File: config.mk
export PLATFORM = asap7
export DESIGN_NAME = calc2_port_responder
export DESIGN_NICKNAME = d
export VERILOG_FILES = /design/src/rtl/calc2_port_responder.sv
export SDC_FILE = /design/constraint.sdc
export NUM_CORES = 1
export LEC_CHECK = 0
export BUFFER_PORTS_ARGS = -buffer_cell BUFx2_ASAP7_75t_R
export CAP_MARGIN = 20
export CORE_ASPECT_RATIO = 0.8
export CORE_UTILIZATION = 50
export CORNER = WC
export DETAILED_ROUTE_END_ITERATION = 10
export PLACE_DENSITY = 0.7
export SYNTH_ARGS = -nofsm -noshare
export SYNTH_HDL_FRONTEND = slang
export SYNTH_SLANG_ARGS = --single-unit
File: constraint.sdc
# times in ps, capacitances in fF
create_clock -name c_clk -period 950 [get_ports c_clk]
set_input_delay 190 -clock c_clk [delete_from_list [all_inputs] [get_ports c_clk]]
set_output_delay 190 -clock c_clk [all_outputs]
set_load 0.5 [all_outputs]
File: src/rtl/calc2_port_responder.sv
// calc2 single-port responder: two-cycle request capture, add/sub/shift, tagged response after LATENCY cycles.
// Optional macro CALC2_SHIFT_OVF_EN: shifts that drop a 1 bit respond with error.
module calc2_port_responder #(
  parameter int unsigned LATENCY = 3,
  parameter int unsigned DEPTH   = 4
) (
  input  logic        c_clk,
  input  logic        reset,
  input  logic [3:0]  req_cmd_in,
  input  logic [31:0] req_data_in,
  input  logic [1:0]  req_tag_in,
  output logic [1:0]  out_resp,
  output logic [31:0] out_data,
  output logic [1:0]  out_tag
);

  localparam int unsigned PW = (DEPTH > 1) ? $clog2(DEPTH) : 1;

  localparam logic [3:0] CMD_ADD = 4'd1;
  localparam logic [3:0] CMD_SUB = 4'd2;
  localparam logic [3:0] CMD_SHL = 4'd5;
  localparam logic [3:0] CMD_SHR = 4'd6;

  localparam logic [1:0] RESP_OK  = 2'b01;
  localparam logic [1:0] RESP_ERR = 2'b10;

  generate
    if (LATENCY < 1 || LATENCY > 8) begin : g_bad_latency
      $fatal(1, "calc2_port_responder: LATENCY must be in 1..8");
    end
    if (DEPTH < (LATENCY + 2) / 2) begin : g_bad_depth
      $fatal(1, "calc2_port_responder: DEPTH must be at least ceil((LATENCY+1)/2)");
    end
  endgenerate

  typedef enum logic {IDLE, OP2} state_t;

  state_t      state, state_nxt;
  logic        capture_en, alloc_en;

  logic [3:0]  cmd_q;
  logic [31:0] op1_q;
  logic [1:0]  tag_q;
  logic [3:0]  mask;

  logic [DEPTH-1:0] ent_valid;
  logic [DEPTH-1:0] ent_own;
  logic [2:0]       ent_cnt  [DEPTH];
  logic [1:0]       ent_resp [DEPTH];
  logic [31:0]      ent_data [DEPTH];
  logic [1:0]       ent_tag  [DEPTH];

  logic [PW-1:0] wr_ptr, rd_ptr, wr_nxt, rd_nxt;
  logic          head_fire;

  logic [32:0] sum;
  logic [4:0]  sh;
  logic [31:0] shl_res, shr_res;
  logic        collide, calc_ok;
  logic [31:0] calc_data;
  logic [1:0]  new_resp;
  logic [31:0] new_data;

  always_ff @(posedge c_clk) begin
    if (reset) state <= IDLE;
    else       state <= state_nxt;
  end

  always_comb begin
    state_nxt  = state;
    capture_en = 1'b0;
    alloc_en   = 1'b0;
    case (state)
      IDLE: begin
        if (req_cmd_in != 4'd0) begin
          capture_en = 1'b1;
          state_nxt  = OP2;
        end
      end
      OP2: begin
        alloc_en  = 1'b1;
        state_nxt = IDLE;
      end
      default: state_nxt = IDLE;
    endcase
  end

  // Result is formed from the captured operand 1 and the live operand 2 in the OP2 cycle.
  always_comb begin
    sum       = {1'b0, op1_q} + {1'b0, req_data_in};
    sh        = req_data_in[4:0];
    shl_res   = op1_q << sh;
    shr_res   = op1_q >> sh;
    collide   = mask[tag_q];
    calc_ok   = 1'b0;
    calc_data = '0;
    case (cmd_q)
      CMD_ADD: begin
        calc_ok   = ~sum[32];
        calc_data = sum[31:0];
      end
      CMD_SUB: begin
        calc_ok   = (req_data_in <= op1_q);
        calc_data = op1_q - req_data_in;
      end
      CMD_SHL: begin
`ifdef CALC2_SHIFT_OVF_EN
        calc_ok = ((shl_res >> sh) == op1_q);
`else
        calc_ok = 1'b1;
`endif
        calc_data = shl_res;
      end
      CMD_SHR: begin
`ifdef CALC2_SHIFT_OVF_EN
        calc_ok = ((shr_res << sh) == op1_q);
`else
        calc_ok = 1'b1;
`endif
        calc_data = shr_res;
      end
      default: begin
        calc_ok   = 1'b0;
        calc_data = '0;
      end
    endcase
    if (calc_ok && !collide) begin
      new_resp = RESP_OK;
      new_data = calc_data;
    end else begin
      new_resp = RESP_ERR;
      new_data = '0;
    end
  end

  always_comb begin
    wr_nxt    = (wr_ptr == PW'(DEPTH - 1)) ? '0 : wr_ptr + PW'(1);
    rd_nxt    = (rd_ptr == PW'(DEPTH - 1)) ? '0 : rd_ptr + PW'(1);
    head_fire = ent_valid[rd_ptr] && (ent_cnt[rd_ptr] == 3'd0);
  end

  // Only the entry that set a mask bit may clear it, so a collided
  // request never releases the tag of the original outstanding one.
  always_ff @(posedge c_clk) begin
    if (reset) begin
      cmd_q     <= '0;
      op1_q     <= '0;
      tag_q     <= '0;
      mask      <= '0;
      ent_valid <= '0;
      ent_own   <= '0;
      wr_ptr    <= '0;
      rd_ptr    <= '0;
      out_resp  <= '0;
      out_data  <= '0;
      out_tag   <= '0;
    end else begin
      out_resp <= '0;
      out_data <= '0;
      out_tag  <= '0;

      if (capture_en) begin
        cmd_q <= req_cmd_in;
        op1_q <= req_data_in;
        tag_q <= req_tag_in;
      end

      for (int unsigned i = 0; i < DEPTH; i++) begin
        if (ent_valid[PW'(i)] && ent_cnt[PW'(i)] != 3'd0)
          ent_cnt[PW'(i)] <= ent_cnt[PW'(i)] - 3'd1;
      end

      if (head_fire) begin
        out_resp          <= ent_resp[rd_ptr];
        out_data          <= ent_data[rd_ptr];
        out_tag           <= ent_tag[rd_ptr];
        ent_valid[rd_ptr] <= 1'b0;
        rd_ptr            <= rd_nxt;
        if (ent_own[rd_ptr]) mask[ent_tag[rd_ptr]] <= 1'b0;
      end

      if (alloc_en) begin
        ent_valid[wr_ptr] <= 1'b1;
        ent_own[wr_ptr]   <= ~collide;
        ent_cnt[wr_ptr]   <= 3'(LATENCY - 1);
        ent_resp[wr_ptr]  <= new_resp;
        ent_data[wr_ptr]  <= new_data;
        ent_tag[wr_ptr]   <= tag_q;
        wr_ptr            <= wr_nxt;
        if (!collide) mask[tag_q] <= 1'b1;
      end
    end
  end

endmodule
File: asap7_excerpts/config.mk
# Some lines of asap7/config.mk
# The design's config.mk overrides what is set with ?=.
export DONT_USE_CELLS          = *x1p*_ASAP7* *xp*_ASAP7*
export DONT_USE_CELLS          += SDF* ICG*
export IO_PLACER_H             ?= M4
export IO_PLACER_V             ?= M5
export PLACE_DENSITY ?= 0.60
export MIN_ROUTING_LAYER       ?= M2
export MIN_CLK_ROUTING_LAYER   ?= M4
export MAX_ROUTING_LAYER       ?= M7
File: asap7_excerpts/tech.lef
# Some lines of asap7/lef/asap7_tech_1x_201209.lef
LAYER M2
  TYPE ROUTING ;
  DIRECTION HORIZONTAL ;
  WIDTH 0.018 ;
  PITCH 0.045 0.036 ;
END M2
LAYER M3
  TYPE ROUTING ;
  DIRECTION VERTICAL ;
  PITCH 0.036 ;
  WIDTH 0.018 ;
END M3
LAYER M4
  TYPE ROUTING ;
  DIRECTION HORIZONTAL ;
  PITCH 0.048 ;
  WIDTH 0.024 ;
END M4
LAYER M5
  TYPE ROUTING ;
  DIRECTION VERTICAL ;
  PITCH 0.048 ;
  WIDTH 0.024 ;
END M5
LAYER M6
  TYPE ROUTING ;
  DIRECTION HORIZONTAL ;
  PITCH 0.064 ;
  WIDTH 0.032 ;
END M6
LAYER M7
  TYPE ROUTING ;
  DIRECTION VERTICAL ;
  PITCH 0.064 ;
  WIDTH 0.032 ;
  TYPE ROUTING ;
  DIRECTION VERTICAL ;
END M7
# Some lines of asap7/lef/asap7sc7p5t_28_R_1x_220121a.lef
SITE asap7sc7p5t
  CLASS CORE ;
  SIZE 0.054 BY 0.270 ;
END asap7sc7p5t
File: asap7_excerpts/setRC.tcl
# Some lines of asap7/setRC.tcl
# Resistance in kohm and capacitance in fF, per um of wire. Final timing uses extracted values instead.
set_layer_rc -layer M2 -resistance 4.62311E-02 -capacitance 1.84542E-01
set_layer_rc -layer M3 -resistance 3.63251E-02 -capacitance 1.53955E-01
set_layer_rc -layer M4 -resistance 2.03083E-02 -capacitance 1.89434E-01
set_layer_rc -layer M5 -resistance 1.93005E-02 -capacitance 1.71593E-01
set_layer_rc -layer M6 -resistance 1.18619E-02 -capacitance 1.76146E-01
set_layer_rc -layer M7 -resistance 1.25311E-02 -capacitance 1.47030E-01
set_wire_rc -signal -resistance 3.23151E-02 -capacitance 1.73323E-01
set_wire_rc -clock -resistance 5.13971E-02 -capacitance 1.44549E-01
File: asap7_excerpts/cells.lib
/* Parts of the Liberty data used for synthesis and timing (excerpt, values as in the source). It
   holds, for a selection of cell families, the type with the most total area after synthesis of run
   1. It also covers part of the worst setup path after layout of run 1. Delay tables are given for
   some arcs of that path. Units and nominal conditions, the same in each file, are given once.
   Everything else is left out. */
/* asap7/lib/NLDM/asap7sc7p5t_AO_RVT_SS_nldm_211120.lib.gz */
library (asap7sc7p5t_AO_RVT_SS_nldm_211120) {
  delay_model : table_lookup;
  capacitive_load_unit (1,ff);
  leakage_power_unit : "1pW";
  time_unit : "1ps";
  voltage_unit : "1V";
  input_threshold_pct_fall : 50;
  input_threshold_pct_rise : 50;
  nom_temperature : 100;
  nom_voltage : 0.63;
  output_threshold_pct_fall : 50;
  output_threshold_pct_rise : 50;
  slew_lower_threshold_pct_fall : 10;
  slew_lower_threshold_pct_rise : 10;
  slew_upper_threshold_pct_fall : 90;
  slew_upper_threshold_pct_rise : 90;
  operating_conditions (PVT_0P63V_100C) {
    process : 1;
    temperature : 100;
    voltage : 0.63;
  }
  cell (AO21x1_ASAP7_75t_R) {
    area : 0.08748;
    leakage_power () {
      value : 1595.57;
    }
    pin (Y) {
      direction : output;
      function : "(A1 * A2) + (B)";
      max_capacitance : 46.08;
    }
    pin (A1) {
      direction : input;
      capacitance : 0.514506;
      rise_capacitance : 0.514506;
      fall_capacitance : 0.50706;
    }
    pin (A2) {
      direction : input;
      capacitance : 0.528252;
      rise_capacitance : 0.528014;
      fall_capacitance : 0.528252;
    }
    pin (B) {
      direction : input;
      capacitance : 0.529141;
      rise_capacitance : 0.525341;
      fall_capacitance : 0.529141;
    }
  }
}
/* asap7/lib/NLDM/asap7sc7p5t_INVBUF_RVT_SS_nldm_220122.lib.gz */
library (asap7sc7p5t_INVBUF_RVT_SS_nldm_211120) {
  lu_table_template (delay_template_7x7_x1) {
    variable_1 : input_net_transition;
    variable_2 : total_output_net_capacitance;
  }
  cell (BUFx2_ASAP7_75t_R) {
    area : 0.0729;
    pin (Y) {
      direction : output;
      function : "A";
      max_capacitance : 92.16;
      timing () {
        related_pin : "A";
        timing_sense : positive_unate;
        timing_type : combinational;
        cell_fall (delay_template_7x7_x1) {
          index_1 ("5, 10, 20, 40, 80, 160, 320");
          index_2 ("1.44, 2.88, 5.76, 11.52, 23.04, 46.08, 92.16");
          values ( \
            "27.6902, 32.3373, 40.2369, 54.6986, 82.7959, 138.678, 250.223", \
            "29.3422, 33.9744, 41.8852, 56.3616, 84.4575, 140.361, 251.908", \
            "32.9584, 37.607, 45.5072, 60.0092, 88.1342, 144.035, 255.588", \
            "39.9892, 44.6455, 52.5143, 66.8659, 94.9252, 150.788, 262.339", \
            "51.0861, 56.051, 64.2226, 78.8034, 106.827, 162.144, 273.686", \
            "65.5947, 71.0918, 79.6918, 94.6481, 122.853, 178.479, 288.892", \
            "84.2326, 90.3932, 99.7744, 115.247, 143.56, 199.475, 310.949" \
          );
        }
      }
    }
    pin (A) {
      direction : input;
      capacitance : 0.5065;
      rise_capacitance : 0.5065;
      fall_capacitance : 0.506375;
    }
  }
}
/* asap7/lib/NLDM/asap7sc7p5t_OA_RVT_SS_nldm_211120.lib.gz */
library (asap7sc7p5t_OA_RVT_SS_nldm_211120) {
  lu_table_template (delay_template_7x7_x1) {
    variable_1 : input_net_transition;
    variable_2 : total_output_net_capacitance;
  }
  cell (OA211x2_ASAP7_75t_R) {
    area : 0.11664;
    leakage_power () {
      value : 2244.72;
    }
    pin (Y) {
      direction : output;
      function : "(A1 * B * C) + (A2 * B * C)";
      max_capacitance : 92.16;
    }
    pin (A1) {
      direction : input;
      capacitance : 0.452518;
      rise_capacitance : 0.450054;
      fall_capacitance : 0.452518;
    }
    pin (A2) {
      direction : input;
      capacitance : 0.481403;
      rise_capacitance : 0.481403;
      fall_capacitance : 0.480953;
    }
    pin (B) {
      direction : input;
      capacitance : 0.364942;
      rise_capacitance : 0.364942;
      fall_capacitance : 0.359935;
    }
    pin (C) {
      direction : input;
      capacitance : 0.375156;
      rise_capacitance : 0.375156;
      fall_capacitance : 0.368269;
    }
  }
  cell (OA31x2_ASAP7_75t_R) {
    area : 0.2187;
    pin (Y) {
      direction : output;
      function : "(A1 * B1) + (A2 * B1) + (A3 * B1)";
      max_capacitance : 92.16;
      timing () {
        related_pin : "A1";
        timing_sense : positive_unate;
        timing_type : combinational;
        cell_fall (delay_template_7x7_x1) {
          index_1 ("5, 10, 20, 40, 80, 160, 320");
          index_2 ("1.44, 2.88, 5.76, 11.52, 23.04, 46.08, 92.16");
          values ( \
            "37.2132, 42.6124, 51.4389, 66.665, 95.1293, 151.085, 262.643", \
            "38.4523, 43.871, 52.6922, 67.9193, 96.3862, 152.341, 263.893", \
            "40.4413, 45.8513, 54.667, 69.9122, 98.3851, 154.35, 265.907", \
            "43.9835, 49.3887, 58.1775, 73.4349, 101.895, 157.845, 269.401", \
            "49.2263, 54.8589, 63.8863, 79.3708, 107.877, 163.806, 275.364", \
            "55.7315, 61.7084, 71.2302, 87.1067, 116.019, 172.138, 283.64", \
            "62.8313, 69.4284, 79.6062, 96.1051, 125.487, 181.594, 293.367" \
          );
        }
      }
    }
    pin (A1) {
      direction : input;
      capacitance : 0.82115;
      rise_capacitance : 0.811199;
      fall_capacitance : 0.82115;
    }
    pin (A2) {
      direction : input;
      capacitance : 0.825409;
      rise_capacitance : 0.817764;
      fall_capacitance : 0.825409;
    }
    pin (A3) {
      direction : input;
      capacitance : 1.00409;
      rise_capacitance : 1.00409;
      fall_capacitance : 1.00095;
    }
    pin (B1) {
      direction : input;
      capacitance : 0.466158;
      rise_capacitance : 0.466158;
      fall_capacitance : 0.460457;
    }
  }
}
/* asap7/lib/NLDM/asap7sc7p5t_SEQ_RVT_SS_nldm_220123.lib */
library (asap7sc7p5t_SEQ_RVT_SS_nldm_220123) {
  cell (DFFHQNx1_ASAP7_75t_R) {
    area : 0.2916;
    leakage_power () {
      value : 3148.24;
    }
    pin (QN) {
      direction : output;
      function : "IQN";
      max_capacitance : 46.08;
    }
    pin (CLK) {
      direction : input;
      capacitance : 0.446638;
      rise_capacitance : 0.446567;
      fall_capacitance : 0.446638;
    }
    pin (D) {
      direction : input;
      capacitance : 0.524726;
      rise_capacitance : 0.524726;
      fall_capacitance : 0.518657;
    }
    ff (IQN,IQNN) {
      clocked_on : "CLK";
      next_state : "!D";
    }
  }
}
The excerpt's cells in the synthesized netlist of run 1:

Instances and area
* DFFHQNx1: number 249, area 72.608 um^2
* OA211x2: number 230, area 26.827 um^2
* AO21x1: number 218, area 19.071 um^2
* BUFx2: number 208, area 15.163 um^2
* OA31x2: number 4, area 0.875 um^2
* types not in the excerpt (42): number 1464, area 144.604 um^2
* total: number 2373, area 279.149 um^2

Worst setup path after layout of run 1, arc by arc:

With extracted wires. A load is pins plus wire; the timer also models wire resistance, so a delay can differ from the table's value at that load.

* path kind: register to register
* launch clock arrival: 123.4 ps

Arcs
* DFFHQNx1: timing arc CLK to QN, edges rise to fall, input wire delay 0.0 ps, input slew 24.1 ps, load 1.16 fF, arc delay 80.8 ps
* BUFx2: timing arc A to Y, edges fall to fall, input wire delay 0.1 ps, input slew 36.0 ps, load 7.94 fF, arc delay 55.5 ps
* AND2x2: timing arc B to Y, edges fall to fall, input wire delay 0.2 ps, input slew 49.6 ps, load 2.92 fF, arc delay 48.3 ps
* FAx1: timing arc CI to CON, edges fall to rise, input wire delay 0.2 ps, input slew 23.3 ps, load 1.29 fF, arc delay 40.6 ps
* INVx1: timing arc A to Y, edges rise to fall, input wire delay 0.1 ps, input slew 73.4 ps, load 2.07 fF, arc delay 35.7 ps
* MAJx2: timing arc C to Y, edges fall to fall, input wire delay 0.1 ps, input slew 39.2 ps, load 0.96 fF, arc delay 48.9 ps
* MAJx2: timing arc C to Y, edges fall to fall, input wire delay 0.1 ps, input slew 19.3 ps, load 3.68 fF, arc delay 53.1 ps
* OA21x2: timing arc A1 to Y, edges fall to fall, input wire delay 0.5 ps, input slew 32.8 ps, load 5.80 fF, arc delay 56.6 ps
* OA31x2: timing arc A1 to Y, edges fall to fall, input wire delay 1.1 ps, input slew 40.4 ps, load 3.53 fF, arc delay 51.2 ps
* OA31x2: timing arc A1 to Y, edges fall to fall, input wire delay 0.5 ps, input slew 31.6 ps, load 2.43 fF, arc delay 46.0 ps
* AOI21x1: timing arc A2 to Y, edges fall to rise, input wire delay 0.5 ps, input slew 26.0 ps, load 9.53 fF, arc delay 75.2 ps
* BUFx2: timing arc A to Y, edges rise to rise, input wire delay 0.3 ps, input slew 153.8 ps, load 14.09 fF, arc delay 100.1 ps
* OA21x2: timing arc B to Y, edges rise to rise, input wire delay 5.0 ps, input slew 114.7 ps, load 2.65 fF, arc delay 58.6 ps
* AO21x1: timing arc A1 to Y, edges rise to rise, input wire delay 0.5 ps, input slew 29.8 ps, load 0.83 fF, arc delay 31.1 ps

* arrival time: 914.5 ps
* data required time: 1051.1 ps
* setup slack: 136.6 ps

==> flow_summary.json, run 1 <==
{
  "synth_top_area_cell": "DFFHQNx1",
  "via_count": 22017,
  "maxCapViolations": 0,
  "synth_flop_cell": "DFFHQNx1",
  "synth.top_cells.by_area": "DFFHQNx1 26%, OA211x2 9.6%, AO21x1 6.8%",
  "cts_buffers": 16,
  "syn_area_per_cell_sq_um": 0.118,
  "r2r_end": "ent_data[2][8]",
  "worstPathArrival_ps": 914,
  "post-place-cells": 2451,
  "synth_top_area_share_pct": 26.0,
  "synth_common_cells": "249 x DFFHQNx1, 230 x OA211x2, 225 x INVx1",
  "syn_area_sq_um": 279,
  "finalPower_uw": 808,
  "status": "finished clean",
  "slew_headroom_pct": 18.1,
  "slew_violations": 0,
  "h-tree-depth": 1,
  "wirelength_mm": 7.20,
  "firstDrtPassIters": 4,
  "rrSetupSlack_ps": 137,
  "area_delta_synth_final_pct": 1.44,
  "syn-num-nets": 2415,
  "coreArea_sq_um": 548,
  "clkPwrFrac_pct": 24.5,
  "cts_resized": 0,
  "grt_max_degree": 89,
  "finalClockSkew_ps": 14.0,
  "clock-sinks": 249,
  "synth-seq-area-share_pct": 26.0,
  "cp_max_fo": 18,
  "dp.final_hpwl_mm": 5.28,
  "die_x_um": 28.4,
  "worstRegToRegCells": 13,
  "vias_per_cell": 8.88,
  "tns_ps": 0,
  "crit_required_ps": 1051,
  "fmax_mhz": 1230,
  "final_net_count": 2318,
  "synth-seq-cells": 249,
  "root_buffer": "BUFx8",
  "ios": 76,
  "fp-row-count": 77,
  "swShare_pct": 31.7,
  "end_kind": "flop",
  "whs_path_depth": 1,
  "drt_iter0_drc": 660,
  "cpPeakStageDelay_ps": 100,
  "seqPwrFrac_pct": 41.4,
  "rsz0062_at_grt": "no",
  "holdPathEnd": "ent_data[3][23]",
  "clk_latency_ps": 125,
  "timing.rr.start": "op1_q[0]",
  "clk_path_buf_depth": 3,
  "io_buffers": 75,
  "postSynthCellCount": 2373,
  "path_class": "reg -> reg",
  "clk_pin_slew_ps": 24,
  "hold_violations": 0,
  "remaining_drc_errors": 0,
  "synthMostInstantiatedCell": "DFFHQNx1",
  "start_util_pct": 51.0,
  "crit_start": "op1_q[0]",
  "hp-start": "ent_data[3][23]",
  "overflow": 0,
  "p_int_uw": 548,
  "slowest_stage": "BUFx2",
  "cp_cell_sequence": "BUFx2, AND2x2, FAx1, INVx1, MAJx2, MAJx2, OA21x2, OA31x2, OA31x2, AOI21x1, BUFx2, OA21x2, AO21x1",
  "utilization_pct": 51.7,
  "async_flop_share_pct": 0,
  "num_antenna_cells": 0,
  "postRouteAntennaNets": 0,
  "grt_pass1_vias": 18741,
  "comb_power_share_pct": 34.2,
  "ir_worst_vdd_uv": 1970,
  "die_area_sq_um": 657,
  "yosysWarnings": 1,
  "cts_tree": "done",
  "post_drt_wl_per_cell_um": 2.90,
  "power_leakage_uw": 3.55,
  "gp_congestion": 0.674,
  "cts_setup_buffers": 0,
  "synth.lib_cells_used.distinct": 47,
  "worstHoldPathType": "reg -> reg",
  "crit_path_start_kind": "flop",
  "switching_power_uw": 256,
  "setup_violations": 0,
  "grt_pass1_wl_mm": 10.7,
  "grt_use_total_pct": 12.7,
  "min_period_ps": 813,
  "cts_hold_buf": 0,
  "stdcell_count": 2479,
  "power_density_nw_per_um2": 2850,
  "drive_above_1_share_pct": 43.1,
  "dieHeight_um": 23.1,
  "path_buf_inv": 3,
  "fin_crit_sh_pct": 85.6,
  "critPathTopFamily": "compound AO/OA/AOI/OAI gates",
  "worst_pin_slew_ps": 262
}
==> worst reg2reg max path: cells and delay by family, from the launching register on <==
family | cells | stage delay [ps]
buffers and inverters | 3 | 192
AND/OR/NAND/NOR | 1 | 49
adder cells (fa/ha/maj) | 3 | 143
AO/OA/AOI/OAI | 6 | 327
flip-flops | 1 | 81
==> per-stage QoR <==
stage          hold slack (ps)  cell area (sq um)  setup slack [ps]
2_1_floorplan             74.9                279              29.0
3_3_place_gp              76.9                276              43.2
3_5_place_dp              77.9                276              34.1
4_1_cts                   77.9                283               148
5_1_grt                   80.3                283               117
6_report                  77.4                283               137
==> layout by cell type, fill, tap and decap left out, types with 85 or more instances in the layout <==
master    instances
BUFx2           103
AO21x1          218
OR2x2            93
OA211x2         230
DFFHQNx1        246
OA21x2          177
NAND2x1         154
INVx1           221
NOR2x1           85
AND2x2          133
==> power by group through the flow <==
stage	Combinational (uW)	Clock, uW	Sequential [uW]
2_1_floorplan	255	0	332
4_1_cts	273	199	334
6_report	276	198	334
3_5_place_dp	271	0	342
3_3_place_gp	269	0	341
5_1_grt	286	207	336
==> final cells by class <==
cell class,count,area [sq um]
inverter,228,10.1
fill,2900,265
multi-input combinational,1665,179
tap,193,5.63
clock inverter,6,1.02
sequential,249,72.7
timing repair buffer,116,8.88
clock buffer,22,6.01
==> kinds of logic after synthesis <==
logic type,synth area share [%]
buffers and inverters,9.91
and+or+nand+nor,20.9
DFF,26.0
adders and majority gates,2.17
AOI/OAI and AO/OA,36.0
xor gates and xnor gates,5.09
==> how the worst max path moves through the flow <==
stage,end,slack [ps],cells after the start
6_report,ent_data[2][8],137,13
5_1_grt,ent_data[0][6],117,13
4_1_cts,ent_data[2][8],148,13
3_5_place_dp,ent_data[0][23],34,13
3_3_place_gp,ent_data[0][23],43,13
2_1_floorplan,ent_data[2][31],29,16
==> metal layers <==
| metal | track usage [%] | wire (um) | vias up |
|---|---|---|---|
| M1 | - | - | 8130 |
| M2 | 32.2 | 2770 | 11980 |
| M3 | 24.1 | 3310 | 1770 |
| M4 | 3.97 | 964 | 127 |
| M5 | 1.64 | 144 | 10 |
| M6 | 0 | 8 | 0 |
| M7 | 0 | 0 | - |
==> state kept, by name (all words and copies together), names as in the netlist, 8 cells and up, named ones only <==
signal	flops
out_data	32
ent_cnt	12
ent_resp	8
ent_tag	8
ent_data	128
op1_q	32
Power figures use the tool's default switching activity.
==> inputs of run 2 (changes only) <==
--- a/config.mk
+++ b/config.mk
@@ -5,6 +5,7 @@
 export SDC_FILE = /design/constraint.sdc
 export NUM_CORES = 1
 export LEC_CHECK = 0
+export ABC_AREA = 1
 export BUFFER_PORTS_ARGS = -buffer_cell BUFx2_ASAP7_75t_R
 export CAP_MARGIN = 20
 export CORE_ASPECT_RATIO = 0.8
==> flow_summary.json, run 2 <==
{
  "status": "finished clean",
  "p_int_uw": 544,
  "multiInputGateArea_sq_um": 202,
  "cts_hold_buf": 0,
  "vias_per_cell": 8.02,
  "swShare_pct": 35.6,
  "top_register": "ent_data",
  "ios": 76,
  "route.m3.wl_mm": 3.44,
  "place_area_sq_um": 307,
  "synth_top_area_cell": "DFFHQNx1",
  "tns_ps": 0,
  "slew_violations": 0,
  "drive_above_1_share_pct": 17.8,
  "cts_tree": "done",
  "clkPwrFrac_pct": 22.5,
  "seqPwrFrac_pct": 40.6,
  "syn_area_per_cell_sq_um": 0.111,
  "utilization_pct": 52.0,
  "fin_crit_sh_pct": 82.7,
  "wirelength_mm": 7.68,
  "num_antenna_cells": 0,
  "hold_violations": 0,
  "wl_m4_mm": 1.19,
  "switching_power_uw": 303,
  "final_cell_mix": "399 x INVx1, 322 x NOR2x1, 309 x OAI21x1, 286 x AOI21x1, 260 x NAND2x1",
  "fmax_mhz": 1270,
  "final_common_cell": "INVx1",
  "io_buffers": 75,
  "drt_iter0_drc": 456,
  "clock-sinks": 249,
  "final_net_count": 2757,
  "synth.lib_cells_used.distinct": 39,
  "fillers": 3152,
  "fp-row-count": 81,
  "h-tree-depth": 1,
  "end_kind": "flop",
  "remaining_drc_errors": 0,
  "slowest_stage": "DFFHQNx1",
  "finalClockSkew_ps": 12.3,
  "clk_path_buf_depth": 3,
  "via_count": 23474,
  "reg_top3": "ent_data: 128 flops, op1_q: 32 flops, out_data: 32 flops",
  "comb_power_share_pct": 36.9,
  "start_util_pct": 50.6,
  "postSynthCellCount": 2753,
  "ir_worst_vdd_uv": 1190,
  "overflow": 0,
  "cp_cell_sequence": "INVx1, FAx1, INVx1, NAND3x1, NAND2x1, NAND2x2, AOI21x1, OAI21x1, NAND3x1, AOI21x1, BUFx6f, OAI21x1, AOI21x1",
  "final_area_sq_um": 314,
  "die_x_um": 29.6,
  "synth.top_cells.by_area": "DFFHQNx1 24%, OAI21x1 12%, AOI21x1 11%",
  "coreArea_sq_um": 603,
  "dp.final_hpwl_mm": 6.11,
  "clk_latency_ps": 125,
  "grt_pass1_vias": 20759,
  "min_period_ps": 786,
  "area_delta_synth_final_pct": 2.64,
  "die_area_sq_um": 715,
  "stdcell_count": 2926,
  "synth_top_area_share_pct": 23.8,
  "grt_use_total_pct": 12.7,
  "synthMostInstantiatedCell": "INVx1",
  "dieHeight_um": 24.1,
  "postRouteAntennaNets": 0,
  "setup_violations": 0,
  "cts_buffers": 16,
  "firstDrtPassIters": 4,
  "slew_headroom_pct": 4.09,
  "async_flop_share_pct": 0,
  "synth_common_cells": "405 x INVx1, 322 x NOR2x1, 309 x OAI21x1",
  "drt-m2-wl_mm": 2.93,
  "cts_resized": 0,
  "grt_pass1_wl_mm": 11.6,
  "syn_area_sq_um": 306,
  "power_leakage_uw": 3.64,
  "worstHoldPathType": "reg -> reg",
  "grt_max_degree": 105,
  "syn-num-nets": 2795,
  "worst_pin_slew_ps": 307,
  "post-place-cells": 2900,
  "cts_setup_buffers": 0,
  "final-seq-area_sq_um": 72.6,
  "worstPathArrival_ps": 877,
  "largest_reg_flops": 128,
  "cp_max_fo": 36,
  "rsz0062_at_grt": "no",
  "synth-seq-area-share_pct": 23.8,
  "power_density_nw_per_um2": 2710,
  "crit_required_ps": 1041,
  "path_class": "reg -> reg",
  "synth_flop_cell": "DFFHQNx1",
  "root_buffer": "BUFx8",
  "clk_pin_slew_ps": 23,
  "gp_congestion": 0.634,
  "maxCapViolations": 0,
  "critical_path.most_common_cell": "AOI21x1",
  "yosysWarnings": 1,
  "post_drt_wl_per_cell_um": 2.62,
  "finalPower_uw": 851,
  "synth-seq-cells": 249,
  "crit_path_start_kind": "flop",
  "cpPeakStageDelay_ps": 117
}
[run 2: metal layers]
layer / GRT usage [%] / share of wire, % / up-vias
M5: 1.49 / 1.6 / 0
M7: 0 / 0 / -
M2: 31.6 / 38 / 12826
M1: - / - / 8958
M6: 0 / 0 / 0
M3: 23.9 / 45 / 1588
M4: 5.09 / 16 / 102
[run 2: cell families after synthesis]
logic type | count (synthesis) | share of synthesized area [%]
xor gates and xnor gates | 64 | 3.36
buffers and inverters | 573 | 10.1
and+or+nand+nor | 820 | 24.3
DFF | 249 | 23.8
adders and majority gates | 18 | 0.820
AOI/OAI and AO/OA | 1029 | 37.6
[run 2: stage by stage]
step | worst slack, ps | hold WS [ps]
floorplan | 184 | 74.5
global placement | 136 | 76.8
detailed placement | 132 | 79.2
CTS | 180 | 79.2
global route | 132 | 83.3
finish | 164 | 79.6
[run 2: cell type report]
cell class              instances  area share, %
multi-input cells            1931           64.4
flip-flops and latches        249           23.1
inverters                     409           5.78
repair buffers                108           2.69
clock buffers                  23           1.91
well taps                     203           1.89
clock inverters                 3          0.167
[run 2: power by group through the flow]
stage                     logic, uW  clock network (uW)  registers [uW]
after CTS                       311                 193             345
final                           314                 191             345
after global placement          307                   0             352
after global routing            329                 201             347
after floorplan                 280                   0             346
after detailed placement        310                   0             354
[run 2: final timing paths]
path             startpoint              to  slack (ps)  cells past startpoint
max                op1_q[1]  ent_data[3][6]         164                     13
min          ent_resp[0][0]  ent_resp[0][0]          80                      1
max reg2reg        op1_q[1]  ent_data[3][6]         164                     13
min reg2reg  ent_resp[0][0]  ent_resp[0][0]          80                      1
[run 2: worst max-delay path, delay by kind of cell, from the launching register on]
kind	cells	cell delay [ps]
flip-flops	1	117
adder cells (fa/ha/maj)	1	76
AND/OR/NAND/NOR	4	131
buffers and inverters	3	187
AO/OA/AOI/OAI	5	204
==> inputs of run 3 (changes only) <==
--- a/config.mk
+++ b/config.mk
@@ -12,7 +12,7 @@
 export CORE_UTILIZATION = 50
 export CORNER = WC
 export DETAILED_ROUTE_END_ITERATION = 10
-export PLACE_DENSITY = 0.7
+export PLACE_DENSITY = 0.72
 export SYNTH_ARGS = -nofsm -noshare
 export SYNTH_HDL_FRONTEND = slang
 export SYNTH_SLANG_ARGS = --single-unit
==> constraint.sdc (replaced) <==
# times in ps, capacitances in fF
create_clock -name c_clk -period 704 [get_ports c_clk]
set_input_delay 140.8 -clock c_clk [delete_from_list [all_inputs] [get_ports c_clk]]
set_output_delay 140.8 -clock c_clk [all_outputs]
set_load 0.5 [all_outputs]
==> flow_summary.json, run 3 (synthesis results as in run 2) <==
{
  "status": "finished clean",
  "overflow": 0,
  "firstDrtPassIters": 5,
  "final_cell_mix": "399 x INVx1, 322 x NOR2x1, 309 x OAI21x1, 286 x AOI21x1, 260 x NAND2x1",
  "wirelength_mm": 7.67,
  "critical_path.most_common_cell": "NAND2x1",
  "power_leakage_uw": 3.76,
  "largest_reg_flops": 128,
  "hp-start": "reset",
  "final_net_count": 2827,
  "gr-usage-m2_pct": 31.4,
  "clkPwrFrac_pct": 22.9,
  "cts_resized": 0,
  "path_class": "reg -> reg",
  "start_util_pct": 50.6,
  "drt_iter0_drc": 403,
  "holdPathEnd": "out_resp[0]",
  "switching_power_uw": 417,
  "slew_headroom_pct": 13.8,
  "worst_pin_slew_ps": 276,
  "ir_worst_vdd_uv": 1730,
  "top_register": "ent_data",
  "reg_top3": "ent_data: 128 flops, op1_q: 32 flops, out_data: 32 flops",
  "clk_path_buf_depth": 3,
  "cp_max_fo": 5,
  "gp_congestion": 0.666,
  "setup_violations": 0,
  "postRouteAntennaNets": 0,
  "crit_required_ps": 792,
  "h-tree-depth": 1,
  "grt_max_degree": 71,
  "grt_use_m3_pct": 24.6,
  "seqPwrFrac_pct": 39.8,
  "cts_tree": "done",
  "drive_above_1_share_pct": 19.9,
  "cts_setup_buffers": 0,
  "worstHoldPathType": "in -> reg",
  "utilization_pct": 53.0,
  "min_period_ps": 631,
  "fin_crit_sh_pct": 89.6,
  "fp-row-count": 81,
  "cts_hold_buf": 0,
  "worstRegToRegCells": 14,
  "power_density_nw_per_um2": 3640,
  "path_buf_inv": 2,
  "clock-sinks": 249,
  "io_buffers": 75,
  "rrSetupSlack_ps": 73,
  "swShare_pct": 35.8,
  "grt_use_total_pct": 12.7,
  "ios": 76,
  "vias_per_cell": 7.85,
  "coreArea_sq_um": 603,
  "slew_violations": 0,
  "dieHeight_um": 24.1,
  "end_kind": "flop",
  "clk_latency_ps": 126,
  "whs_path_depth": 3,
  "root_buffer": "BUFx8",
  "cpPeakStageDelay_ps": 116,
  "area_delta_synth_final_pct": 4.65,
  "whs_ps": 72.2,
  "cp_cell_sequence": "XOR2x2, BUFx2, NAND2x1, INVx1, AOI21x1, NAND2x1, NAND2x1, NAND2x1, NAND2x1, NAND2x1, NAND2x1, AOI21x1, OAI21x1, OAI21x1",
  "grt.busiest_layer": "M2",
  "finalClockSkew_ps": 13.1,
  "slowest_stage": "DFFHQNx1",
  "tns_ps": 0,
  "worstPathArrival_ps": 719,
  "critPathTopFamily": "simple AND/OR/NAND/NOR gates",
  "timing.rr.start": "op1_q[6]",
  "hold_violations": 0,
  "rsz0062_at_grt": "no",
  "die_x_um": 29.6,
  "cts_buffers": 16,
  "remaining_drc_errors": 0,
  "r2r_end": "ent_data[2][23]",
  "fmax_mhz": 1590,
  "clk_pin_slew_ps": 26,
  "post_drt_wl_per_cell_um": 2.56,
  "p_int_uw": 742,
  "via_count": 23528,
  "comb_power_share_pct": 37.3,
  "final_common_cell": "INVx1",
  "maxCapViolations": 0,
  "num_antenna_cells": 0,
  "fillers": 3164,
  "crit_path_start_kind": "flop",
  "use_m4_pct": 4.67,
  "grt_pass1_vias": 20894,
  "grt_pass1_wl_mm": 11.6,
  "dp.final_hpwl_mm": 6.18,
  "die_area_sq_um": 715
}
## run 3: cell types whose count changed in the layout (fill, tap and decap cells not counted)
cell,change
BUFx2,+58
BUFx3,+4
BUFx5,-1
BUFx6f,+8
CKINVDCx12,+1
CKINVDCx6p67,-1
CKINVDCx8,+1
INVx3,+2
## run 3: how the worst max path moves through the flow
stage,slack [ps],end,depth (start not counted),from
after floorplan,0.2,ent_data[2][31],17,req_data_in[0]
after global placement,19,ent_data[2][22],12,req_data_in[1]
after detailed placement,23,ent_data[2][22],12,req_data_in[1]
after CTS,84,ent_data[2][23],12,op1_q[10]
after global routing,58,ent_data[2][23],14,op1_q[6]
final,73,ent_data[2][23],14,op1_q[6]
## run 3: tightest hold or removal path, stage by stage
cell and delay [ps]:
BUFx2 25, INVx4 21, AND3x1 29
## run 3: layout make-up
cell class / count / area (sq um) / share of cell area [%]
Clock buffer: 22 / 5.92 / 1.85
Clock inverter: 6 / 1.02 / 0.319
Inverter: 409 / 18.1 / 5.67
Multi-Input combinational cell: 1931 / 202 / 63.2
Sequential cell: 249 / 72.6 / 22.7
Tap cell: 203 / 5.92 / 1.85
Timing Repair Buffer: 178 / 14.1 / 4.42
## run 3: through the flow
stage / power [uW] / area (sq um) / setup slack [ps] / instances
4_1_cts: 1160 / 320 / 84.2 / 2998
5_1_grt: 1200 / 320 / 58.2 / 2998
2_1_floorplan: 843 / 306 / 0.197 / 2753
3_3_place_gp: 896 / 313 / 19.2 / 2970
6_report: 1160 / 320 / 73.2 / 2998
3_5_place_dp: 903 / 313 / 22.5 / 2970
## run 3: power groups by stage
stage | clock [uW] | sequential (uW) | combinational, uW
after detailed placement | 0 | 474 | 429
final | 266 | 463 | 434
after CTS | 267 | 463 | 431
after floorplan | 0 | 466 | 377
after global placement | 0 | 472 | 424
after global routing | 278 | 465 | 455
## run 3: layer usage
| metal | share of wire (%) | up-vias | wire, um |
|---|---|---|---|
| M4 | 16 | 96 | 1190 |
| M5 | 0.93 | 2 | 71 |
| M1 | - | 9100 | - |
| M7 | 0 | - | 0 |
| M6 | 0.065 | 2 | 5 |
| M3 | 46 | 1511 | 3550 |
| M2 | 37 | 12817 | 2850 |
